Note: the PDK is modified. The flow below ran on ASAP7 with modified .lib files, in which the cells' delays, pin capacitances and power were randomly rescaled. The results are therefore not those of the original ASAP7. The other PDK files (.lef, .gds, wire RC) are unchanged.

<file path="src/rtl/oled_pkg.sv">
// ----------------------------------------------------------------------------
// oled_pkg
// Shared definitions for the SSD1331 PmodOLED frame path: panel geometry,
// address-window command opcodes, frame FSM states, SPI word sizes and the
// RGB565 palette used by the screen blocks.
// ----------------------------------------------------------------------------
package oled_pkg;

    localparam int unsigned OLED_WIDTH  = 96;
    localparam int unsigned OLED_HEIGHT = 64;

    localparam logic [7:0] CMD_SET_COL = 8'h15;
    localparam logic [7:0] CMD_SET_ROW = 8'h75;

    localparam int unsigned CMD_BYTES = 6;
    localparam logic [4:0]  CMD_NBITS = 5'd8;
    localparam logic [4:0]  PIX_NBITS = 5'd16;

    typedef enum logic [1:0] {
        IDLE,
        CMD,
        PIX,
        DONE
    } oled_state_t;

    // RGB565 palette
    localparam logic [15:0] RGB565_BLACK   = 16'h0000;
    localparam logic [15:0] RGB565_WHITE   = 16'hFFFF;
    localparam logic [15:0] RGB565_RED     = 16'hF800;
    localparam logic [15:0] RGB565_GREEN   = 16'h07E0;
    localparam logic [15:0] RGB565_BLUE    = 16'h001F;
    localparam logic [15:0] RGB565_YELLOW  = 16'hFFE0;
    localparam logic [15:0] RGB565_CYAN    = 16'h07FF;
    localparam logic [15:0] RGB565_MAGENTA = 16'hF81F;

    // Address-window burst: column range 0..last_col, then row range 0..last_row.
    function automatic logic [7:0] cmd_byte(input logic [2:0] idx,
                                            input logic [7:0] last_col,
                                            input logic [7:0] last_row);
        logic [7:0] b;
        b = 8'h00;
        case (idx)
            3'd0:    b = CMD_SET_COL;
            3'd1:    b = 8'h00;
            3'd2:    b = last_col;
            3'd3:    b = CMD_SET_ROW;
            3'd4:    b = 8'h00;
            3'd5:    b = last_row;
            default: b = 8'h00;
        endcase
        return b;
    endfunction

endpackage

</file>
<file path="src/rtl/oled_spi_shifter.sv">
// ----------------------------------------------------------------------------
// oled_spi_shifter
// MSB-first SPI serializer, two clk cycles per bit: phase A drives sclk low
// with the new bit on sdin, phase B raises sclk for the display to sample.
//   i_clk, i_rst_n : clock, async active-low reset
//   i_load         : start a new word (takes priority; may coincide with o_last)
//   i_word         : word to send; 8-bit words use the low byte
//   i_nbits        : word length, 8 or 16
//   o_sclk, o_sdin : registered SPI pins
//   o_last         : high in the final cycle (phase B of the last bit) of a word
// ----------------------------------------------------------------------------
module oled_spi_shifter (
    input  logic        i_clk,
    input  logic        i_rst_n,
    input  logic        i_load,
    input  logic [15:0] i_word,
    input  logic [4:0]  i_nbits,
    output logic        o_sclk,
    output logic        o_sdin,
    output logic        o_last
);
    logic [15:0] r_shift;
    logic [3:0]  r_cnt;
    logic        r_phase;
    logic        r_active;
    logic        r_sclk;

    assign o_last = r_active & r_phase & (r_cnt == '0);
    assign o_sclk = r_sclk;
    // Current bit always sits in the top position, so sdin is a register bit.
    assign o_sdin = r_shift[15];

    always_ff @(posedge i_clk or negedge i_rst_n) begin
        if (!i_rst_n) begin
            r_shift  <= '0;
            r_cnt    <= '0;
            r_phase  <= 1'b0;
            r_active <= 1'b0;
            r_sclk   <= 1'b1;
        end else if (i_load) begin
            r_shift  <= (i_nbits == 5'd8) ? {i_word[7:0], 8'h00} : i_word;
            r_cnt    <= 4'(i_nbits - 5'd1);
            r_phase  <= 1'b0;
            r_active <= 1'b1;
            r_sclk   <= 1'b0;
        end else if (r_active) begin
            if (!r_phase) begin
                r_phase <= 1'b1;
                r_sclk  <= 1'b1;
            end else if (r_cnt == '0) begin
                // End of word with nothing queued: park with sclk high and
                // sdin held, so sdin never moves while sclk is high.
                r_phase  <= 1'b0;
                r_active <= 1'b0;
            end else begin
                r_phase <= 1'b0;
                r_sclk  <= 1'b0;
                r_shift <= {r_shift[14:0], 1'b0};
                r_cnt   <= r_cnt - 4'd1;
            end
        end
    end

endmodule

</file>
<file path="src/rtl/oled_frame_streamer.sv">
// ----------------------------------------------------------------------------
// oled_frame_streamer
// Streams one full frame to the SSD1331 over 4-wire SPI: a 6-byte
// address-window command burst (dc=0) followed by WIDTH*HEIGHT RGB565 words
// (dc=1), row-major. Drives x/y to the screen blocks and samples oled_data
// when each word is loaded.
//   i_clk, i_rst_n      : clock (also the SPI bit clock source), async reset
//   i_start             : one-cycle frame request, honoured only in IDLE
//   i_oled_data         : colour for the pixel at o_x/o_y
//   o_x, o_y            : next pixel to fetch
//   o_cs_n, o_sclk,
//   o_sdin, o_dc        : SPI pins (all registered)
//   o_busy              : frame in progress (CMD or PIX)
//   o_frame_done        : one-cycle pulse in the cycle after the last bit
// ----------------------------------------------------------------------------
module oled_frame_streamer
    import oled_pkg::*;
#(
    parameter int unsigned WIDTH  = OLED_WIDTH,
    parameter int unsigned HEIGHT = OLED_HEIGHT
) (
    input  logic        i_clk,
    input  logic        i_rst_n,
    input  logic        i_start,
    input  logic [15:0] i_oled_data,
    output logic [6:0]  o_x,
    output logic [5:0]  o_y,
    output logic        o_cs_n,
    output logic        o_sclk,
    output logic        o_sdin,
    output logic        o_dc,
    output logic        o_busy,
    output logic        o_frame_done
);
    localparam logic [6:0] X_LAST   = 7'(WIDTH - 1);
    localparam logic [5:0] Y_LAST   = 6'(HEIGHT - 1);
    localparam logic [7:0] COL_LAST = 8'(WIDTH - 1);
    localparam logic [7:0] ROW_LAST = 8'(HEIGHT - 1);
    localparam logic [2:0] CMD_LAST = 3'(CMD_BYTES - 1);

    oled_state_t r_state;
    oled_state_t w_next;

    logic [2:0]  r_cmd_idx;
    logic [2:0]  w_cmd_idx_nxt;
    logic [6:0]  r_x;
    logic [5:0]  r_y;
    logic        r_cs_n;
    logic        r_dc;
    logic        r_busy;
    logic        r_frame_done;

    logic        w_load;
    logic [15:0] w_word;
    logic [4:0]  w_nbits;
    logic        w_advance;
    logic        w_last;
    logic        w_frame_end;
    logic        w_active_next;

    // x/y only return to the origin once the final pixel has been loaded,
    // so reaching the end of a word in PIX with x/y at (0,0) ends the frame.
    assign w_frame_end   = (r_x == '0) && (r_y == '0);
    assign w_active_next = (w_next == CMD) || (w_next == PIX);

    always_comb begin
        w_next        = r_state;
        w_load        = 1'b0;
        w_word        = '0;
        w_nbits       = CMD_NBITS;
        w_advance     = 1'b0;
        w_cmd_idx_nxt = r_cmd_idx;
        case (r_state)
            IDLE: begin
                if (i_start) begin
                    w_next        = CMD;
                    w_load        = 1'b1;
                    w_cmd_idx_nxt = '0;
                    w_word        = {8'h00, cmd_byte(3'd0, COL_LAST, ROW_LAST)};
                end
            end
            CMD: begin
                if (w_last) begin
                    w_load = 1'b1;
                    if (r_cmd_idx == CMD_LAST) begin
                        w_next    = PIX;
                        w_word    = i_oled_data;
                        w_nbits   = PIX_NBITS;
                        w_advance = 1'b1;
                    end else begin
                        w_cmd_idx_nxt = r_cmd_idx + 3'd1;
                        w_word        = {8'h00, cmd_byte(r_cmd_idx + 3'd1, COL_LAST, ROW_LAST)};
                    end
                end
            end
            PIX: begin
                if (w_last) begin
                    if (w_frame_end) begin
                        w_next = DONE;
                    end else begin
                        w_load    = 1'b1;
                        w_word    = i_oled_data;
                        w_nbits   = PIX_NBITS;
                        w_advance = 1'b1;
                    end
                end
            end
            DONE:    w_next = IDLE;
            default: w_next = IDLE;
        endcase
    end

    always_ff @(posedge i_clk or negedge i_rst_n) begin
        if (!i_rst_n) begin
            r_state <= IDLE;
        end else begin
            r_state <= w_next;
        end
    end

    // Pin-level status is registered from the next state so it lines up
    // with the state it describes without a combinational path to the pins.
    always_ff @(posedge i_clk or negedge i_rst_n) begin
        if (!i_rst_n) begin
            r_cmd_idx    <= '0;
            r_x          <= '0;
            r_y          <= '0;
            r_cs_n       <= 1'b1;
            r_dc         <= 1'b0;
            r_busy       <= 1'b0;
            r_frame_done <= 1'b0;
        end else begin
            r_cmd_idx    <= w_cmd_idx_nxt;
            r_cs_n       <= ~w_active_next;
            r_busy       <= w_active_next;
            r_dc         <= (w_next == PIX);
            r_frame_done <= (w_next == DONE);
            if (w_advance) begin
                if (r_x == X_LAST) begin
                    r_x <= '0;
                    r_y <= (r_y == Y_LAST) ? '0 : r_y + 6'd1;
                end else begin
                    r_x <= r_x + 7'd1;
                end
            end
        end
    end

    oled_spi_shifter u_shifter (
        .i_clk   (i_clk),
        .i_rst_n (i_rst_n),
        .i_load  (w_load),
        .i_word  (w_word),
        .i_nbits (w_nbits),
        .o_sclk  (o_sclk),
        .o_sdin  (o_sdin),
        .o_last  (w_last)
    );

    assign o_x          = r_x;
    assign o_y          = r_y;
    assign o_cs_n       = r_cs_n;
    assign o_dc         = r_dc;
    assign o_busy       = r_busy;
    assign o_frame_done = r_frame_done;

endmodule

</file>
<file path="config.mk">
export PLATFORM = asap7
export DESIGN_NAME = oled_frame_streamer
export DESIGN_NICKNAME = d
export VERILOG_FILES = /design/src/rtl/oled_pkg.sv /design/src/rtl/oled_spi_shifter.sv /design/src/rtl/oled_frame_streamer.sv
export SDC_FILE = /design/constraint.sdc
export NUM_CORES = 1
export LEC_CHECK = 0
export ABC_AREA = 1
export BUFFER_PORTS_ARGS = -buffer_cell BUFx2_ASAP7_75t_R
export CORE_ASPECT_RATIO = 0.75
export CORE_MARGIN = 1.2
export CORE_UTILIZATION = 31
export CORNER = WC
export DETAILED_ROUTE_END_ITERATION = 8
export HOLD_SLACK_MARGIN = 15.0
export PLACE_DENSITY_LB_ADDON = 0.08
export SLEW_MARGIN = 10
export SYNTH_ARGS = -nofsm -noshare
export SYNTH_HDL_FRONTEND = slang
export SYNTH_SLANG_ARGS = --single-unit
export WC_NLDM_LIB_FILES = /design/modified/asap7sc7p5t_AO_RVT_SS_nldm_211120.lib /design/modified/asap7sc7p5t_INVBUF_RVT_SS_nldm_220122.lib /design/modified/asap7sc7p5t_OA_RVT_SS_nldm_211120.lib /design/modified/asap7sc7p5t_SIMPLE_RVT_SS_nldm_211120.lib /design/modified/asap7sc7p5t_SEQ_RVT_SS_nldm_220123.lib
</file>
<file path="constraint.sdc">
# times in ps, capacitances in fF
create_clock -name i_clk -period 850 [get_ports i_clk]
set_input_delay 127.5 -clock i_clk [delete_from_list [all_inputs] [get_ports i_clk]]
set_output_delay 127.5 -clock i_clk [all_outputs]
set_load 10 [all_outputs]
</file>
<file path="asap7_excerpts/config.mk">
# From asap7/config.mk (excerpt)
# A value set with ?= is a default, which the design's own settings replace.
export DONT_USE_CELLS          = *x1p*_ASAP7* *xp*_ASAP7*
export DONT_USE_CELLS          += SDF* ICG*
export IO_PLACER_H             ?= M4
export IO_PLACER_V             ?= M5
export MIN_ROUTING_LAYER       ?= M2
export MIN_CLK_ROUTING_LAYER   ?= M4
export MAX_ROUTING_LAYER       ?= M7
</file>
<file path="asap7_excerpts/tech.lef">
# From asap7/lef/asap7_tech_1x_201209.lef (excerpt)
LAYER M2
  TYPE ROUTING ;
  DIRECTION HORIZONTAL ;
  WIDTH 0.018 ;
  PITCH 0.045 0.036 ;
END M2
LAYER M3
  TYPE ROUTING ;
  DIRECTION VERTICAL ;
  PITCH 0.036 ;
  WIDTH 0.018 ;
END M3
LAYER M4
  TYPE ROUTING ;
  DIRECTION HORIZONTAL ;
  PITCH 0.048 ;
  WIDTH 0.024 ;
END M4
LAYER M5
  TYPE ROUTING ;
  DIRECTION VERTICAL ;
  PITCH 0.048 ;
  WIDTH 0.024 ;
END M5
LAYER M6
  TYPE ROUTING ;
  DIRECTION HORIZONTAL ;
  PITCH 0.064 ;
  WIDTH 0.032 ;
END M6
LAYER M7
  TYPE ROUTING ;
  DIRECTION VERTICAL ;
  PITCH 0.064 ;
  WIDTH 0.032 ;
  TYPE ROUTING ;
  DIRECTION VERTICAL ;
END M7
# From asap7/lef/asap7sc7p5t_28_R_1x_220121a.lef (excerpt)
SITE asap7sc7p5t
  CLASS CORE ;
  SIZE 0.054 BY 0.270 ;
END asap7sc7p5t
</file>
<file path="asap7_excerpts/setRC.tcl">
# From asap7/setRC.tcl (excerpt)
# kohm/um and fF/um, for estimates until the routed wires are extracted.
set_layer_rc -layer M2 -resistance 4.62311E-02 -capacitance 1.84542E-01
set_layer_rc -layer M3 -resistance 3.63251E-02 -capacitance 1.53955E-01
set_layer_rc -layer M4 -resistance 2.03083E-02 -capacitance 1.89434E-01
set_layer_rc -layer M5 -resistance 1.93005E-02 -capacitance 1.71593E-01
set_layer_rc -layer M6 -resistance 1.18619E-02 -capacitance 1.76146E-01
set_layer_rc -layer M7 -resistance 1.25311E-02 -capacitance 1.47030E-01
set_wire_rc -signal -resistance 3.23151E-02 -capacitance 1.73323E-01
set_wire_rc -clock -resistance 5.13971E-02 -capacitance 1.44549E-01
</file>
<file path="asap7_excerpts/modified/cells.lib">
/* Modified .lib (not the original ASAP7 values) */
/* An excerpt, not the whole library; the values are the modified ones that the flow read. It holds,
   for a selection of cell families, the type with the most total area after synthesis of the first
   run. Some cells of the worst setup path after synthesis of the first run are included. Some of
   that path's arcs have their delay table, with only the index points near the path's slews and
   loads. Of an arc's conditions, only those that set its delay on the path are kept. Further tables
   are examples, with their first few index points only. All files have the units and conditions of
   the first. Other cells, attributes and tables are omitted. */
/* /design/modified/asap7sc7p5t_AO_RVT_SS_nldm_211120.lib (modified) */
library (asap7sc7p5t_AO_RVT_SS_nldm_211120) {
  delay_model : table_lookup;
  capacitive_load_unit (1,ff);
  leakage_power_unit : "1pW";
  time_unit : "1ps";
  voltage_unit : "1V";
  input_threshold_pct_fall : 50;
  input_threshold_pct_rise : 50;
  nom_voltage : 0.63;
  output_threshold_pct_fall : 50;
  output_threshold_pct_rise : 50;
  slew_lower_threshold_pct_fall : 10;
  slew_lower_threshold_pct_rise : 10;
  slew_upper_threshold_pct_fall : 90;
  slew_upper_threshold_pct_rise : 90;
  lu_table_template (delay_template_7x7_x1) {
    variable_1 : input_net_transition;
    variable_2 : total_output_net_capacitance;
  }
  power_lut_template (power_template_7x7_x1) {
    variable_1 : input_transition_time;
    variable_2 : total_output_net_capacitance;
  }
  cell (AOI21x1_ASAP7_75t_R) {
    area : 0.11664;
    leakage_power () {
      value : 1175.7;
    }
    pin (Y) {
      direction : output;
      function : "(!A1 * !B) + (!A2 * !B)";
      max_capacitance : 23.04;
      timing () {
        related_pin : "B";
        timing_sense : negative_unate;
        timing_type : combinational;
        when : "(A1 * !A2)";
        cell_fall (delay_template_7x7_x1) {
          index_1 ("40, 80");
          index_2 ("2.88, 5.76");
          values ( \
            "22.321, 30.4515", \
            "30.6844, 41.1696" \
          );
        }
      }
      internal_power () {
        related_pin : "B";
        when : "(!A1 * !A2)";
        rise_power (power_template_7x7_x1) {
          index_1 ("5, 10, 20");
          index_2 ("0.36, 0.72");
          values ( \
            "0.274893, 0.278259", \
            "0.270156, 0.271941", \
            "0.264688, 0.266446" \
          );
        }
      }
    }
    pin (A1) {
      direction : input;
      capacitance : 0.9368;
    }
    pin (A2) {
      direction : input;
      capacitance : 0.80567;
    }
    pin (B) {
      direction : input;
      capacitance : 0.970378;
    }
  }
}
/* /design/modified/asap7sc7p5t_INVBUF_RVT_SS_nldm_220122.lib (modified) */
library (asap7sc7p5t_INVBUF_RVT_SS_nldm_211120) {
  lu_table_template (delay_template_7x7_x1) {
    variable_1 : input_net_transition;
    variable_2 : total_output_net_capacitance;
  }
  cell (BUFx12f_ASAP7_75t_R) {
    area : 0.26244;
    leakage_power () {
      value : 8939.17;
    }
    pin (Y) {
      direction : output;
      function : "A";
      max_capacitance : 368.64;
    }
    pin (A) {
      direction : input;
      capacitance : 2.50216;
    }
  }
  cell (BUFx6f_ASAP7_75t_R) {
    area : 0.1458;
    pin (Y) {
      direction : output;
      function : "A";
      max_capacitance : 184.32;
      timing () {
        related_pin : "A";
        timing_sense : positive_unate;
        timing_type : combinational;
        cell_rise (delay_template_7x7_x1) {
          index_1 ("20, 40, 80");
          index_2 ("5.76, 11.52");
          values ( \
            "23.8772, 29.2081", \
            "29.1293, 34.537", \
            "36.712, 42.1965" \
          );
        }
      }
    }
    pin (A) {
      direction : input;
      capacitance : 1.28713;
    }
  }
  cell (INVx1_ASAP7_75t_R) {
    area : 0.04374;
    leakage_power () {
      value : 579.87;
    }
    pin (Y) {
      direction : output;
      function : "!A";
      max_capacitance : 46.08;
    }
    pin (A) {
      direction : input;
      capacitance : 0.567191;
    }
  }
  cell (INVx4_ASAP7_75t_R) {
    area : 0.08748;
    pin (Y) {
      direction : output;
      function : "!A";
      max_capacitance : 184.32;
      timing () {
        related_pin : "A";
        timing_sense : negative_unate;
        timing_type : combinational;
        cell_rise (delay_template_7x7_x1) {
          index_1 ("10, 20");
          index_2 ("2.88, 5.76");
          values ( \
            "11.3409, 16.1207", \
            "14.8038, 19.8725" \
          );
        }
      }
    }
    pin (A) {
      direction : input;
      capacitance : 2.12752;
    }
  }
}
/* /design/modified/asap7sc7p5t_OA_RVT_SS_nldm_211120.lib (modified) */
library (asap7sc7p5t_OA_RVT_SS_nldm_211120) {
  lu_table_template (delay_template_7x7_x1) {
    variable_1 : input_net_transition;
    variable_2 : total_output_net_capacitance;
  }
  cell (OAI21x1_ASAP7_75t_R) {
    area : 0.11664;
    leakage_power () {
      value : 1832.84;
    }
    pin (Y) {
      direction : output;
      function : "(!A1 * !A2) + (!B)";
      max_capacitance : 46.08;
      timing () {
        related_pin : "B";
        timing_sense : negative_unate;
        timing_type : combinational;
        when : "(!A1 * A2)";
        cell_rise (delay_template_7x7_x1) {
          index_1 ("20, 40, 80");
          index_2 ("2.88, 5.76");
          values ( \
            "18.1907, 26.3959", \
            "24.2752, 32.8771", \
            "32.6651, 44.5743" \
          );
        }
      }
    }
    pin (A1) {
      direction : input;
      capacitance : 1.07965;
    }
    pin (A2) {
      direction : input;
      capacitance : 0.918085;
    }
    pin (B) {
      direction : input;
      capacitance : 1.22594;
    }
  }
}
/* /design/modified/asap7sc7p5t_SIMPLE_RVT_SS_nldm_211120.lib (modified) */
library (asap7sc7p5t_SIMPLE_RVT_SS_nldm_211120) {
  lu_table_template (delay_template_7x7_x1) {
    variable_1 : input_net_transition;
    variable_2 : total_output_net_capacitance;
  }
  power_lut_template (power_template_7x7_x1) {
    variable_1 : input_transition_time;
    variable_2 : total_output_net_capacitance;
  }
  cell (AND3x1_ASAP7_75t_R) {
    area : 0.08748;
    leakage_power () {
      value : 949.914;
    }
    pin (Y) {
      direction : output;
      function : "(A * B * C)";
      max_capacitance : 46.08;
    }
    pin (A) {
      direction : input;
      capacitance : 0.674862;
    }
    pin (B) {
      direction : input;
      capacitance : 0.628694;
    }
    pin (C) {
      direction : input;
      capacitance : 0.627722;
    }
  }
  cell (AND3x2_ASAP7_75t_R) {
    area : 0.10206;
    pin (Y) {
      direction : output;
      function : "(A * B * C)";
      max_capacitance : 92.16;
      timing () {
        related_pin : "C";
        timing_sense : positive_unate;
        timing_type : combinational;
        cell_rise (delay_template_7x7_x1) {
          index_1 ("5, 10");
          index_2 ("2.88, 5.76, 11.52");
          values ( \
            "37.5094, 46.1464, 61.4528", \
            "38.4716, 47.1106, 62.4379" \
          );
        }
      }
    }
    pin (A) {
      direction : input;
      capacitance : 0.674124;
    }
    pin (B) {
      direction : input;
      capacitance : 0.626663;
    }
    pin (C) {
      direction : input;
      capacitance : 0.666933;
    }
  }
  cell (NAND2x1_ASAP7_75t_R) {
    area : 0.08748;
    leakage_power () {
      value : 632.338;
    }
    pin (Y) {
      direction : output;
      function : "(!A) + (!B)";
      max_capacitance : 46.08;
      timing () {
        related_pin : "A";
        timing_sense : negative_unate;
        timing_type : combinational;
        cell_rise (delay_template_7x7_x1) {
          index_1 ("5, 10, 20");
          index_2 ("0.72, 1.44, 2.88");
          values ( \
            "14.3414, 18.8888, 27.7922", \
            "15.9167, 20.5032, 29.4434", \
            "19.3061, 23.8648, 32.8053" \
          );
        }
      }
    }
    pin (A) {
      direction : input;
      capacitance : 1.16537;
    }
    pin (B) {
      direction : input;
      capacitance : 1.1648;
    }
  }
  cell (NOR2x1_ASAP7_75t_R) {
    area : 0.08748;
    leakage_power () {
      value : 838.569;
    }
    pin (Y) {
      direction : output;
      function : "(!A * !B)";
      max_capacitance : 46.08;
      internal_power () {
        related_pin : "B";
        rise_power (power_template_7x7_x1) {
          index_1 ("5, 10");
          index_2 ("0.72, 1.44");
          values ( \
            "0.229201, 0.232536", \
            "0.223055, 0.227057" \
          );
        }
      }
    }
    pin (A) {
      direction : input;
      capacitance : 0.959009;
    }
    pin (B) {
      direction : input;
      capacitance : 0.974767;
    }
  }
  cell (NOR2x2_ASAP7_75t_R) {
    area : 0.1458;
    pin (Y) {
      direction : output;
      function : "(!A * !B)";
      max_capacitance : 92.16;
      timing () {
        related_pin : "B";
        timing_sense : negative_unate;
        timing_type : combinational;
        cell_fall (delay_template_7x7_x1) {
          index_1 ("20, 40, 80");
          index_2 ("2.88, 5.76");
          values ( \
            "11.0719, 15.137", \
            "14.8146, 19.4365", \
            "20.1568, 26.541" \
          );
        }
      }
    }
    pin (A) {
      direction : input;
      capacitance : 1.84633;
    }
    pin (B) {
      direction : input;
      capacitance : 1.96576;
    }
  }
  cell (OR3x1_ASAP7_75t_R) {
    area : 0.08748;
    leakage_power () {
      value : 925.34;
    }
    pin (Y) {
      direction : output;
      function : "(A) + (B) + (C)";
      max_capacitance : 46.08;
    }
    pin (A) {
      direction : input;
      capacitance : 0.680982;
    }
    pin (B) {
      direction : input;
      capacitance : 0.63352;
    }
    pin (C) {
      direction : input;
      capacitance : 0.634166;
    }
  }
  cell (OR3x2_ASAP7_75t_R) {
    area : 0.10206;
    pin (Y) {
      direction : output;
      function : "(A) + (B) + (C)";
      max_capacitance : 92.16;
      timing () {
        related_pin : "B";
        timing_sense : positive_unate;
        timing_type : combinational;
        cell_fall (delay_template_7x7_x1) {
          index_1 ("10, 20, 40");
          index_2 ("1.44, 2.88");
          values ( \
            "31.983, 35.7801", \
            "33.248, 37.0364", \
            "35.7438, 39.535" \
          );
        }
      }
    }
    pin (A) {
      direction : input;
      capacitance : 0.681678;
    }
    pin (B) {
      direction : input;
      capacitance : 0.630862;
    }
    pin (C) {
      direction : input;
      capacitance : 0.667487;
    }
  }
  cell (TIEHIx1_ASAP7_75t_R) {
    area : 0.04374;
    leakage_power () {
      value : 1.15109;
    }
    pin (H) {
      direction : output;
      function : "1";
    }
  }
  cell (XOR2x2_ASAP7_75t_R) {
    area : 0.16038;
    leakage_power () {
      value : 1777.43;
    }
    pin (Y) {
      direction : output;
      function : "(A * !B) + (!A * B)";
      max_capacitance : 92.16;
      timing () {
        related_pin : "A";
        timing_sense : positive_unate;
        timing_type : combinational;
        when : "!B";
        cell_rise (delay_template_7x7_x1) {
          index_1 ("5, 10, 20");
          index_2 ("1.44, 2.88");
          values ( \
            "24.9454, 29.5561", \
            "26.0453, 30.6462", \
            "27.9401, 32.5409" \
          );
        }
      }
    }
    pin (A) {
      direction : input;
      capacitance : 0.940453;
    }
    pin (B) {
      direction : input;
      capacitance : 1.00028;
    }
  }
}
/* /design/modified/asap7sc7p5t_SEQ_RVT_SS_nldm_220123.lib (modified) */
library (asap7sc7p5t_SEQ_RVT_SS_nldm_220123) {
  lu_table_template (delay_template_7x7) {
    variable_1 : input_net_transition;
    variable_2 : total_output_net_capacitance;
  }
  power_lut_template (passive_power_template_7x1) {
    variable_1 : input_transition_time;
  }
  cell (DFFASRHQNx1_ASAP7_75t_R) {
    area : 0.37908;
    leakage_power () {
      value : 2402.63;
    }
    pin (QN) {
      direction : output;
      function : "IQN";
      max_capacitance : 46.08;
      timing () {
        related_pin : "CLK";
        timing_sense : non_unate;
        timing_type : rising_edge;
        cell_rise (delay_template_7x7) {
          index_1 ("5, 10");
          index_2 ("0.72, 1.44");
          values ( \
            "51.2795, 56.8085", \
            "52.5321, 58.071" \
          );
        }
      }
    }
    pin (CLK) {
      direction : input;
      capacitance : 0.494739;
      internal_power () {
        when : "(!D * !RESETN * !SETN * !QN)";
        rise_power (passive_power_template_7x1) {
          index_1 ("5, 10");
          values ( \
            "0.34812, 0.345541" \
          );
        }
      }
    }
    pin (D) {
      direction : input;
      capacitance : 0.601705;
    }
    pin (RESETN) {
      direction : input;
      capacitance : 0.802588;
    }
    pin (SETN) {
      direction : input;
      capacitance : 1.17011;
    }
    ff (IQN,IQNN) {
      clear : "!SETN";
      clocked_on : "CLK";
      next_state : "!D";
      preset : "!RESETN";
    }
  }
}
</file>
# results with the modified .lib
; ---- Use of the excerpt's cells after synthesis of the first run
[synth_cell_usage]
columns = cell, n, total_area_um2
row1 = DFFASRHQNx1, 45, 17.059
row2 = NOR2x1, 43, 3.762
row3 = AOI21x1, 20, 2.333
row4 = INVx1, 46, 2.012
row5 = OAI21x1, 13, 1.516
row6 = AND3x1, 15, 1.312
row7 = XOR2x2, 8, 1.283
row8 = NOR2x2, 7, 1.021
row9 = NAND2x1, 10, 0.875
row10 = OR3x1, 9, 0.787
row11 = BUFx12f, 2, 0.525
row12 = BUFx6f, 3, 0.437
row13 = OR3x2, 3, 0.306
row14 = INVx4, 3, 0.262
row15 = AND3x2, 1, 0.102
row16 = TIEHIx1, 1, 0.044
row17 = types not in the excerpt (15), 68, 7.859
row18 = total, 297, 41.495

; ---- Cell delays on the worst setup path before layout of the first run
; Ideal clock, no wire load.
[synth_path_start]
path_kind = input port to flip-flop
input_arrival_ps = 127.5
[synth_path_arcs]
columns = cell, pins, edge_in_out, input_slew_ps, output_load_fF, cell_delay_ps, t_out_ps
row1 = AND3x2, C to Y, rise to rise, 0.0, 5.77, 45.2, 172.7
row2 = AOI21x1, B to Y, rise to fall, 41.0, 5.12, 28.9, 201.6
row3 = OAI21x1, B to Y, fall to rise, 41.3, 3.25, 25.7, 227.3
row4 = BUFx6f, A to Y, rise to rise, 50.7, 11.10, 36.2, 263.5
row5 = NOR2x2, B to Y, rise to fall, 26.5, 2.94, 12.4, 275.9
row6 = INVx4, A to Y, fall to rise, 18.1, 3.41, 15.1, 290.9
row7 = NOR2x1, B to Y, rise to fall, 17.6, 0.63, 8.0, 299.0
row8 = OR3x2, B to Y, fall to fall, 10.8, 0.59, 29.9, 328.8
[synth_capture]
arrival_time_ps = 328.8
t_required_ps = 842.3
path_slack_ps = 513.5

# results with the modified .lib
==> summary.txt, run 1 <==
Clock tree
  – Num Clock Sinks: 45
  – CTS tree: built
  – Max H-tree Level: 2
  – Number of CTS-inserted buffers: 5
  – Clock transition at the registers of the reported paths: 34 ps
  – Clock Latency Late Sink: 67 ps
  – Post-cts gate resize count: 0
  – Clock Path Buffers: 2
  – Total setup buffers inserted after CTS: 0
  – Root cell of the clock tree: BUFx4
  – Number of hold buffers added after cts: 0

Pwr
  – Peak supply drop: 0.000697 V
  – Reg power frac: 60.3%
  – Fraction of power spent switching nets: 22.7%
  – Fraction of power consumed by combinational cells: 5.3%
  – Clock network power share: 34.4%
  – Standby leakage power: 389 nW
  – Design internal power: 0.0671 mW
  – Net switching power figure: 0.0198 mW
  – Total power density per cell area: around 1800 mW/mm2

Cells and area
  – Area growth syn-to-layout: 15.0%
  – Antenna cells: 0
  – Count of fill cells added during filler insertion: about 670
  – Final-stage net count: 398
  – Most used cells in the layout excluding fill and tap cells: INVx1 (46), DFFASRHQNx1 (45), TIEHIx1 (45)
  – Multi-input gate area: 20.3 um2
  – Reg area: 17.1 um2
  – Final instance area: 47.7 um2
  – Proportion of layout cells with a drive suffix above 1: between 20% and 30%
  – Most frequent standard cell in the layout excluding fill and tap cells: INVx1

Floorplan
  – Standard-cell rows: 36
  – Placeable core region: 129 um2
  – Floorplan die width: 15.8 um
  – Area of the die: around 200 um2
  – I/O pin total: 38
  – Initial cell density of the core: 32.1%
  – Floorplan die height: approximately 12 um

Global routing
  – M4 usage: under 10%
  – GR M2 Demand/Resource: 14.2%
  – Total gr overflow: 0
  – GR M3 Demand/Resource: 9.15%
  – First-pass GRT wire length: 1300 um
  – Largest net degree at the start of global routing: 26
  – Most Crowded Layer GR: M2
  – Via count of the first global-routing pass: roughly 2,500
  – Total GRT Usage: 5.38%

Worst hold path
  – Worst hold start: u_shifter.r_shift[6]
  – End of the worst hold path: u_shifter.r_shift[6]
  – Number of stages on the worst hold path: 1
  – Worst min-delay path category: reg -> reg

Drt
  – TritonRoute pass-1 iters: 2
  – Routed wirelength normalized by instance count: approximately 1.8 um
  – DRC errors left: 0
  – Vias per std cell: a little under 6
  – Post-detailed-routing wire length: 818 um
  – DRT antenna net count: 0
  – First-iteration detailed-routing DRC count: 66
  – Via count of the routed design: 2,670

Setup path
  – Worst Reg-to-Reg Cells: 9
  – Slowest-stage cell, CP: DFFASRHQNx1
  – Critical path class: reg -> reg
  – Startpoint class of the critical path: flop
  – Largest incremental delay on the critical path: 81 ps
  – Ordered cell list for the critical path: NAND2x2 -> NOR3x2 -> AOI21x1 -> OAI21x1 -> NOR2x2 -> INVx4 -> NOR2x1 -> AOI21x1 -> INVx2
  – Arrival @ worst endpoint: 478 ps
  – Cell seen most often among critical-path stages: AOI21x1
  – Maximum fanout count along the critical path: 18
  – Endpoint of the worst register-to-register path: u_shifter.r_cnt[3]
  – Critical Path RT: roughly 900 ps
  – R2r setup slk: 422 ps
  – Worst flop-to-flop path startpoint: u_shifter.r_cnt[1]
  – Worst setup path startpoint: u_shifter.r_cnt[1]
  – Worst Setup End Kind: flop

Timing
  – RSZ-0062 raised after global routing: false
  – Worst rel slew slack: 38.3%
  – Hold Vio Cnt, Final: 0
  – Final-layout setup total negative slack: 0 ps
  – Post-route worst setup slack: 422 ps
  – Timing-limited maximum frequency: 2340 MHz
  – Final clock period utilization by the worst path: around 50%
  – Count of endpoints failing setup in the final report: 0
  – Final slew viol count: 0
  – Transition at the pin with the smallest max-transition slack: 198 ps
  – Largest clock skew in the final design: 5.32 ps
  – Clock period minus worst slack: 428 ps

Placed design
  – Worst slack after detailed placement: 390 ps
  – Gpl congestion: between 0.5 and 0.6
  – Input/output buffers: 37
  – Area post-placement: between 40 and 50 um2
  – Dpl hpwl: between 600 and 700 um

Synth
  – Number of distinct library cells after synthesis: 31
  – Post-synthesis cell area: approximately 41 um2
  – Mean area per synthesized cell: 0.140 um2
  – Yosys warning total: 1
  – Sequential share of the synthesized area: 41.1%
  – Flop and latch count out of synthesis: 45
  – Syn Inst Count: 297

Flow run
  – MaxCap Viol Count: 0

Outcome
  – Status: finished clean
## layer usage
metal | up-vias | routed length, um
M1 | 1054 | -
M2 | 1498 | 409
M3 | 86 | 340
M4 | 32 | 40
M5 | 0 | 27
M6 | 0 | 0
M7 | - | 0
## stage by stage
step                      utilization (%)  total power [mW]  instances  hold slack [ps]
after floorplan                         -            0.0558        341             55.3
after global placement               36.5            0.0588        444             59.5
after detailed placement             36.5            0.0589        444             58.7
after CTS                            37.0            0.0885        450             59.8
after global routing                 37.0            0.0901        450             62.4
final                                37.0            0.0873        450             60.1
## synth_stat cells (all sizes together)
cell type / n / area, um2
AND2: 12 / 1.05
AND3: 16 / 1.41
AO21: 11 / 0.977
AOI21: 20 / 2.33
AOI211: 5 / 0.875
AOI22: 10 / 1.46
BUF: 7 / 1.15
DFFASRHQN: 45 / 17.1
INV: 59 / 2.93
NAND2: 13 / 1.31
NOR2: 50 / 4.78
NOR3: 7 / 1.39
OA21: 5 / 0.510
OAI21: 13 / 1.52
OAI22: 1 / 0.146
OR2: 2 / 0.175
OR3: 12 / 1.09
TIEHI: 1 / 0.0437
XOR2: 8 / 1.28
## state kept, by name (all words and copies together) (netlist names)
signal	count
o_busy	1
o_cs_n	1
o_dc	1
o_frame_done	1
o_x	7
o_y	6
r_cmd_idx	3
r_state	2
u_shifter.o_sclk	1
u_shifter.r_active	1
u_shifter.r_cnt	4
u_shifter.r_phase	1
u_shifter.r_shift	16
## layout make-up
class	instances	area share, %
sequential	45	35.7
clock buffer	5	1.07
tap	72	4.40
tie	45	4.12
inverter	59	6.14
timing repair buffer	38	5.81
multi-input combinational	185	42.6
clock inverter	1	0.153
## cells by family after synthesis
group | count (synthesis) | synth area share, %
AND/OR/NAND/NOR | 112 | 27.0
buffers and inverters | 66 | 9.84
other | 1 | 0.105
AO/OA/AOI/OAI | 65 | 18.8
flip-flops | 45 | 41.1
XOR/XNOR | 8 | 3.09
## power groups by stage
stage | Clock, mW | Sequential (mW) | Combinational, mW
floorplan | 0 | 0.0542 | 0.00165
global route | 0.0325 | 0.0526 | 0.00503
CTS | 0.0311 | 0.0527 | 0.00469
detailed placement | 0 | 0.0542 | 0.00468
global placement | 0 | 0.0542 | 0.00468
finish | 0.0300 | 0.0527 | 0.00463
## how the worst max path moves through the flow
stage                                      end  slack (ps)
after floorplan           u_shifter.r_shift[3]         513
after global placement      u_shifter.r_cnt[3]         396
after detailed placement    u_shifter.r_cnt[3]         390
after CTS                   u_shifter.r_cnt[3]         421
after global routing        u_shifter.r_cnt[3]         400
final                       u_shifter.r_cnt[3]         422
## worst max-delay path, delay by kind of cell (launching register included)
family          cells  cell delay, ps
compound gates      3             128
buf+inv             2              42
flops               1              81
simple gates        4             150
(Power assumes the default switching activity.)
==> inputs of run 2 (changes only) <==
Clock period 850 ps to 365 ps, I/O delays scaled along.
# results with the modified .lib
==> run 2 against run 1 <==
  * Combinational power rose to 2.8 times the previous value
  * Largest cell class unchanged
  * Clock skew about the same
  * Clock power rose to 3.0 times the previous value
  * Sequential cell count unchanged
  * Cell count up 5.1%
  * Sequential power increased by 130%
  * Critical path type unchanged
  * Non-clock buffer count increased by 21
  * Register-to-register slack got worse by 400 ps
  * Critical endpoint is now o_x[1]
==> summary.txt, run 2 (synthesis gave the netlist of run 1 again) <==
Cells and area
  – Area growth syn-to-layout: 19.8% (was 15.0%)
  – Largest register by flop count: u_shifter.r_shift (unchanged)
  – Antenna cells: 0 (unchanged)
  – Count of fill cells added during filler insertion: 661 (was 672)
  – Most frequent standard cell in the layout excluding fill and tap cells: BUFx2 (was INVx1)
  – Final instance area: 49.7 um2 (was 47.7 um2)
  – Multi-input gate area: 20.3 um2 (unchanged)
  – Proportion of layout cells with a drive suffix above 1: 30.9% (was 26.7%)
  – Post-Layout Cell Count: 473 (was 450)
  – Reg area: 17.1 um2 (unchanged)
  – Largest register FFs: 16 (unchanged)
  – Most used cells in the layout excluding fill and tap cells: BUFx2 (55), INVx1 (46), DFFASRHQNx1 (45), TIEHIx1 (45), NOR2x1 (43) (was INVx1 (46), DFFASRHQNx1 (45), TIEHIx1 (45))
  – Final-stage net count: 419 (was 398)

Placed design
  – Dpl hpwl: 659 um (was 635 um)
  – Area post-placement: 48.1 um2 (was 47.1 um2)
  – Gpl congestion: 0.532 (was 0.518)
  – Number of placed cells counting well taps: 455 (was 444)
  – Input/output buffers: 37 (unchanged)

Pwr
  – Peak supply drop: 0.00145 V (was 0.000697 V)
  – Standby leakage power: 421 nW (was 389 nW)
  – Total power density per cell area: 4560 mW/mm2 (was 1830 mW/mm2)

Floorplan
  – Floorplan die height: 12.4 um (unchanged)
  – Area of the die: 196 um2 (unchanged)
  – Placeable core region: 129 um2 (unchanged)
  – Initial cell density of the core: 32.1% (unchanged)
  – Floorplan die width: 15.8 um (unchanged)
  – Standard-cell rows: 36 (unchanged)
  – I/O pin total: 38 (unchanged)

Timing
  – Clock period minus worst slack: 341 ps (was 428 ps)
  – Count of endpoints failing setup in the final report: 0 (unchanged)
  – Hold Vio Cnt, Final: 0 (unchanged)
  – Transition at the pin with the smallest max-transition slack: 143 ps (was 198 ps)
  – RSZ-0062 raised after global routing: false (unchanged)
  – Worst rel slew slack: 55.2% (was 38.3%)
  – Final clock period utilization by the worst path: 93.4% (was 50.4%)
  – Timing-limited maximum frequency: 2930 MHz (was 2340 MHz)
  – Final slew viol count: 0 (unchanged)
  – Largest clock skew in the final design: 5.34 ps (was 5.32 ps)
  – Final-layout setup total negative slack: 0 ps (unchanged)

Drt
  – DRT antenna net count: 0 (unchanged)
  – Post-detailed-routing wire length: 825 um (was 818 um)
  – Vias per std cell: 5.90 (was 5.93)
  – Via count of the routed design: 2,792 (was 2,670)
  – First-iteration detailed-routing DRC count: 48 (was 66)
  – DRC errors left: 0 (unchanged)
  – Routed wirelength normalized by instance count: 1.74 um (was 1.82 um)
  – TritonRoute pass-1 iters: 3 (was 2)

Clock tree
  – Clock Latency Late Sink: 69 ps (was 67 ps)
  – Clock transition at the registers of the reported paths: 36 ps (was 34 ps)
  – Num Clock Sinks: 45 (unchanged)
  – Max H-tree Level: 2 (unchanged)
  – Root cell of the clock tree: BUFx4 (unchanged)
  – Number of CTS-inserted buffers: 5 (unchanged)
  – CTS tree: built (unchanged)
  – Post-cts gate resize count: 0 (unchanged)
  – Clock Path Buffers: 2 (unchanged)

Global routing
  – First-pass GRT wire length: 1330 um (was 1300 um)
  – Total GRT Usage: 5.45% (was 5.38%)
  – Total gr overflow: 0 (unchanged)
  – Via count of the first global-routing pass: 2,602 (was 2,549)
  – Largest net degree at the start of global routing: 22 (was 26)

Setup path
  – Critical path class: reg -> reg (unchanged)
  – Arrival @ worst endpoint: 390 ps (was 478 ps)
  – Worst Setup End Kind: flop (unchanged)
  – Startpoint class of the critical path: flop (unchanged)
  – Maximum fanout count along the critical path: 9 (was 18)
  – Critical Path RT: 414 ps (was 900 ps)

Worst hold path
  – Worst min-delay path category: in -> async (was reg -> reg)

Outcome
  – Status: finished clean (unchanged)

Flow run
  – MaxCap Viol Count: 0 (unchanged)
run 2: routing by layer:
layer  part of all wire [%]  global-route usage (%)  routed length, um
M5                      3.5                    1.35                 29
M7                        0                       0                  0
M2                       48                    14.2                400
M6                        0                       0                  0
M3                       42                    9.50                348
M4                      5.8                    1.72                 48
run 2: through the flow:
stage / hold WS, ps / power, mW / utilization, % / setup WS, ps
4_1_cts: 27.4 / 0.229 / 38.5 / 24.8
3_5_place_dp: 58.0 / 0.137 / 37.2 / 27.8
6_report: 28.5 / 0.227 / 38.5 / 24.2
3_3_place_gp: 58.3 / 0.137 / 37.2 / 28.8
2_1_floorplan: 25.6 / 0.130 / - / 38.6
5_1_grt: 27.0 / 0.233 / 38.5 / 8.82
run 2: cell type report:
class | count | area share, %
clock buffer | 6 | 1.55
multi-input combinational | 185 | 40.9
tie | 45 | 3.96
tap | 72 | 4.22
sequential | 45 | 34.3
inverter | 59 | 5.90
clock inverter | 2 | 0.293
timing repair buffer | 59 | 8.89
run 2: path summary, 6_finish.rpt:
kind | start | to | slack (ps) | cells after the start
hold / removal | i_rst_n | o_y[4] | 28 | 2
max in group asynchronous | i_rst_n | u_shifter.r_cnt[3] | 236 | 3
setup reg to reg | u_shifter.r_cnt[3] | o_x[1] | 24 | 8
min in group i_clk | i_oled_data[1] | u_shifter.r_shift[1] | 29 | 4
hold reg to reg | u_shifter.r_shift[6] | u_shifter.r_shift[6] | 58 | 1
setup / recovery | u_shifter.r_cnt[3] | o_x[1] | 24 | 8
run 2: power by group:
group	switching [mW]	internal (mW)	leakage [nW]	total (mW)
combinational	0.00721	0.00527	348	0.0128
clock	0.0437	0.0477	12.7	0.0914
sequential	0	0.122	60.5	0.122
run 2: critical path, cell delays in order, from the launching register on:
cell,delay [ps]
DFFASRHQNx1,87
NAND2x2,34
NOR3x2,21
NAND2x2,26
NOR2x2,28
NOR2x2,23
BUFx3,43
NOR2x1,18
XOR2x2,38
run 2: timing repair:
action                    4_1_cts  5_1_grt
hold buffers                   10        0
hold endpoints to repair       11        0
setup buffers                   0        0
==> inputs of run 3 (changes only) <==
Settings changed: ABC_AREA 1 to default.
# results with the modified .lib
==> run 3 against run 2 <==
  * Global-route usage grew 0.32 points
  * Maximum frequency shrank 1.9%
  * Cell count shrank 12%
  * Clock skew grew 0.58 ps
==> summary.txt, run 3 <==
Cells and area
  – Multi-input gate area: 16.7 um2 (was 20.3 um2)
  – Count of fill cells added during filler insertion: 599 (was 661)
  – Largest register FFs: 16 (unchanged)
  – Most used cells in the layout excluding fill and tap cells: BUFx2 (58), DFFASRHQNx1 (45), TIEHIx1 (45) (was BUFx2 (55), INVx1 (46), DFFASRHQNx1 (45), TIEHIx1 (45), NOR2x1 (43))
  – Reg area: 17.1 um2 (unchanged)
  – Most frequent standard cell in the layout excluding fill and tap cells: BUFx2 (unchanged)
  – Proportion of layout cells with a drive suffix above 1: 35.7% (was 30.9%)
  – Area growth syn-to-layout: 22.1% (was 19.8%)
  – Antenna cells: 0 (unchanged)
  – Largest register by flop count: u_shifter.r_shift (unchanged)
  – Final instance area: 44.7 um2 (was 49.7 um2)
  – Final-stage net count: 369 (was 419)

Pwr
  – Clock network power share: 11.3% (was 40.3%)
  – Standby leakage power: 327 nW (was 421 nW)
  – Fraction of power consumed by combinational cells: 51.5% (was 5.7%)
  – Peak supply drop: 0.00359 V (was 0.00145 V)
  – Fraction of power spent switching nets: 30.6% (was 22.5%)
  – Design internal power: 0.488 mW (was 0.175 mW)
  – Net switching power figure: 0.215 mW (was 0.0509 mW)
  – Total power density per cell area: 15,700 mW/mm2 (was 4560 mW/mm2)
  – Reg power frac: 37.2% (was 54.0%)

Drt
  – DRC errors left: 0 (unchanged)
  – DRT antenna net count: 0 (unchanged)
  – First-iteration detailed-routing DRC count: 67 (was 48)
  – TritonRoute pass-1 iters: 2 (was 3)
  – Via count of the routed design: 2,646 (was 2,792)
  – Vias per std cell: 6.33 (was 5.90)
  – Routed wirelength normalized by instance count: 1.94 um (was 1.74 um)
  – Post-detailed-routing wire length: 813 um (was 825 um)

Clock tree
  – Root cell of the clock tree: BUFx4 (unchanged)
  – Clock transition at the registers of the reported paths: 33 ps (was 36 ps)
  – Clock Path Buffers: 2 (unchanged)
  – Total setup buffers inserted after CTS: 0 (unchanged)
  – CTS tree: built (unchanged)
  – Number of CTS-inserted buffers: 5 (unchanged)
  – Max H-tree Level: 2 (unchanged)
  – Clock Latency Late Sink: 68 ps (was 69 ps)
  – Num Clock Sinks: 45 (unchanged)

Worst hold path
  – Worst hold start: i_oled_data[7]
  – Worst min-delay path category: in -> reg (was in -> async)

Timing
  – Largest clock skew in the final design: 5.91 ps (was 5.34 ps)
  – Final slew viol count: 0 (unchanged)
  – Hold Vio Cnt, Final: 0 (unchanged)
  – Worst rel slew slack: 67.0% (was 55.2%)
  – Final clock period utilization by the worst path: 95.1% (was 93.4%)
  – Transition at the pin with the smallest max-transition slack: 106 ps (was 143 ps)
  – Timing-limited maximum frequency: 2880 MHz (was 2930 MHz)
  – Clock period minus worst slack: 347 ps (was 341 ps)
  – Final-layout setup total negative slack: 0 ps (unchanged)
  – RSZ-0062 raised after global routing: false (unchanged)
  – Count of endpoints failing setup in the final report: 0 (unchanged)

Setup path
  – Ordered cell list for the critical path: AND4x2 -> AND4x2 -> BUFx2 -> OA21x2 -> AO32x1 -> OA21x2 -> AO221x1 (was NAND2x2 -> NOR3x2 -> NAND2x2 -> NOR2x2 -> NOR2x2 -> BUFx3 -> NOR2x1 -> XOR2x2)
  – Maximum fanout count along the critical path: 6 (was 9)
  – Worst flop-to-flop path startpoint: u_shifter.r_cnt[3] (unchanged)
  – Buffers and inverters on the worst path: 1 (unchanged)
  – Slowest-stage cell, CP: DFFASRHQNx1 (unchanged)
  – Worst setup path startpoint: u_shifter.r_cnt[3] (unchanged)
  – Arrival @ worst endpoint: 394 ps (was 390 ps)
  – Largest incremental delay on the critical path: 65 ps (was 87 ps)
  – Critical path class: reg -> reg (unchanged)
  – Worst Setup End Kind: flop (unchanged)
  – Startpoint class of the critical path: flop (unchanged)
  – Cell type group with the largest total delay on the critical path: compound AO/OA/AOI/OAI gates (was simple AND/OR/NAND/NOR gates)
  – Critical Path RT: 412 ps (was 414 ps)

Global routing
  – Via count of the first global-routing pass: 2,401 (was 2,602)
  – First-pass GRT wire length: 1270 um (was 1330 um)
  – Total GRT Usage: 5.77% (was 5.45%)
  – Total gr overflow: 0 (unchanged)
  – Largest net degree at the start of global routing: 31 (was 22)

Synth
  – Top post-synthesis cells by count: DFFASRHQNx1 (45), INVx1 (43), AO21x1 (16), AND2x2 (15), NAND2x1 (11) (was INVx1 (46), DFFASRHQNx1 (45), NOR2x1 (43), AOI21x1 (20), AND3x1 (15))
  – Cell taking the most area after synthesis: DFFASRHQNx1 (unchanged)
  – Fraction of synthesis flops using an asynchronous set or reset pin: 100% (unchanged)
  – Number of distinct library cells after synthesis: 36 (was 31)
  – Share of the synthesized area in the top cell type: 46.6% (was 41.1%)
  – Most instantiated flip-flop cell in the synthesis netlist: DFFASRHQNx1 (unchanged)
  – Cell types occupying the most area after synthesis: DFFASRHQNx1 (47%), INVx1 (5.1%), XNOR2x2 (3.9%) (was DFFASRHQNx1 (41%), NOR2x1 (9.1%), AOI21x1 (5.6%))
  – Most frequently used cell type in the post-synthesis netlist: DFFASRHQNx1 (was INVx1)
  – Syn Inst Count: 251 (was 297)
  – Mean area per synthesized cell: 0.146 um2 (was 0.140 um2)
  – Post-synthesis cell area: 36.6 um2 (was 41.5 um2)
  – Flop and latch count out of synthesis: 45 (unchanged)
  – Sequential share of the synthesized area: 46.6% (was 41.1%)
  – Yosys warning total: 1 (unchanged)

Placed design
  – Dpl hpwl: 645 um (was 659 um)
  – Gpl congestion: 0.547 (was 0.532)
  – Area post-placement: 43.8 um2 (was 48.1 um2)
  – Input/output buffers: 37 (unchanged)

Floorplan
  – Floorplan die width: 15.0 um (was 15.8 um)
  – Floorplan die height: 11.8 um (was 12.4 um)
  – Area of the die: 177 um2 (was 196 um2)
  – Placeable core region: 115 um2 (was 129 um2)
  – Initial cell density of the core: 32.0% (was 32.1%)
  – I/O pin total: 38 (unchanged)
  – Standard-cell rows: 34 (was 36)

Flow run
  – MaxCap Viol Count: 0 (unchanged)

Outcome
  – Status: finished clean (unchanged)
run 3: cell count changes in the layout (fill, tap and decap cells not counted), moves of 6 or more:
cell and change:
NOR2x1 -33, NOR2x2 -7, INVx3 -7, AOI21x1 -17, OAI21x1 -9, AO21x1 +6, XNOR2x2 +9, AOI22x1 -8
run 3: timing repair:
action | 4_1_cts | 5_1_grt
endpoints found under the hold margin | 15 | 1
resized for setup | 0 | 1
hold buffers | 1 | 1
setup endpoints to repair | 0 | 11
run 3: layout make-up:
class                           instances  share of cell area (%)
Multi-Input combinational cell        150                    37.3
Timing Repair Buffer                   60                    9.91
Clock buffer                            6                    1.53
Sequential cell                        45                    38.1
Tap cell                               68                    4.43
Inverter                               43                    4.20
Clock inverter                          1                  0.0978
Tie cell                               45                    4.40
run 3: cells by family after synthesis:
group | after synthesis | synth area share (%)
AO/OA/AOI/OAI | 59 | 19.3
AND/OR/NAND/NOR | 76 | 19.5
other | 1 | 0.119
flip-flops | 45 | 46.6
XOR/XNOR | 15 | 6.69
buffers and inverters | 55 | 7.84
run 3: metal layers:
layer / part of all wire [%] / wire (um) / GRT usage [%]
M7: 0 / 0 / 0
M6: 0 / 0 / 0
M5: 3.1 / 25 / 1.64
M4: 7.1 / 58 / 1.96
M3: 39 / 314 / 9.12
M2: 51 / 415 / 15.8
run 3: worst paths after layout:
kind                                               to  slack (ps)  depth (start not counted)
worst max-delay path            u_shifter.r_shift[14]          18                          7
worst min-delay path             u_shifter.r_shift[7]          18                          2
worst max register to register  u_shifter.r_shift[14]          18                          7
worst min register to register   u_shifter.r_shift[2]          55                          1
max in group asynchronous        u_shifter.r_shift[9]         235                          3
min in group asynchronous                        o_dc          20                          2
run 3: power groups by stage:
stage               registers, mW  clock network, mW  logic (mW)
floorplan                   0.266                  0       0.318
global placement            0.267                  0       0.362
detailed placement          0.266                  0       0.363
CTS                         0.262             0.0812       0.364
global route                0.264             0.0848       0.378
finish                      0.262             0.0793       0.362
run 3: through the flow:
stage	power [mW]	setup WS [ps]	hold WS, ps	util [%]	std cells
global placement	0.629	19.1	55.0	38.3	409
global route	0.727	10.0	15.7	39.1	418
floorplan	0.584	1.56	25.6	-	295
detailed placement	0.629	10.8	55.9	38.3	409
finish	0.704	17.8	18.0	39.1	418
CTS	0.707	7.56	15.5	39.0	417
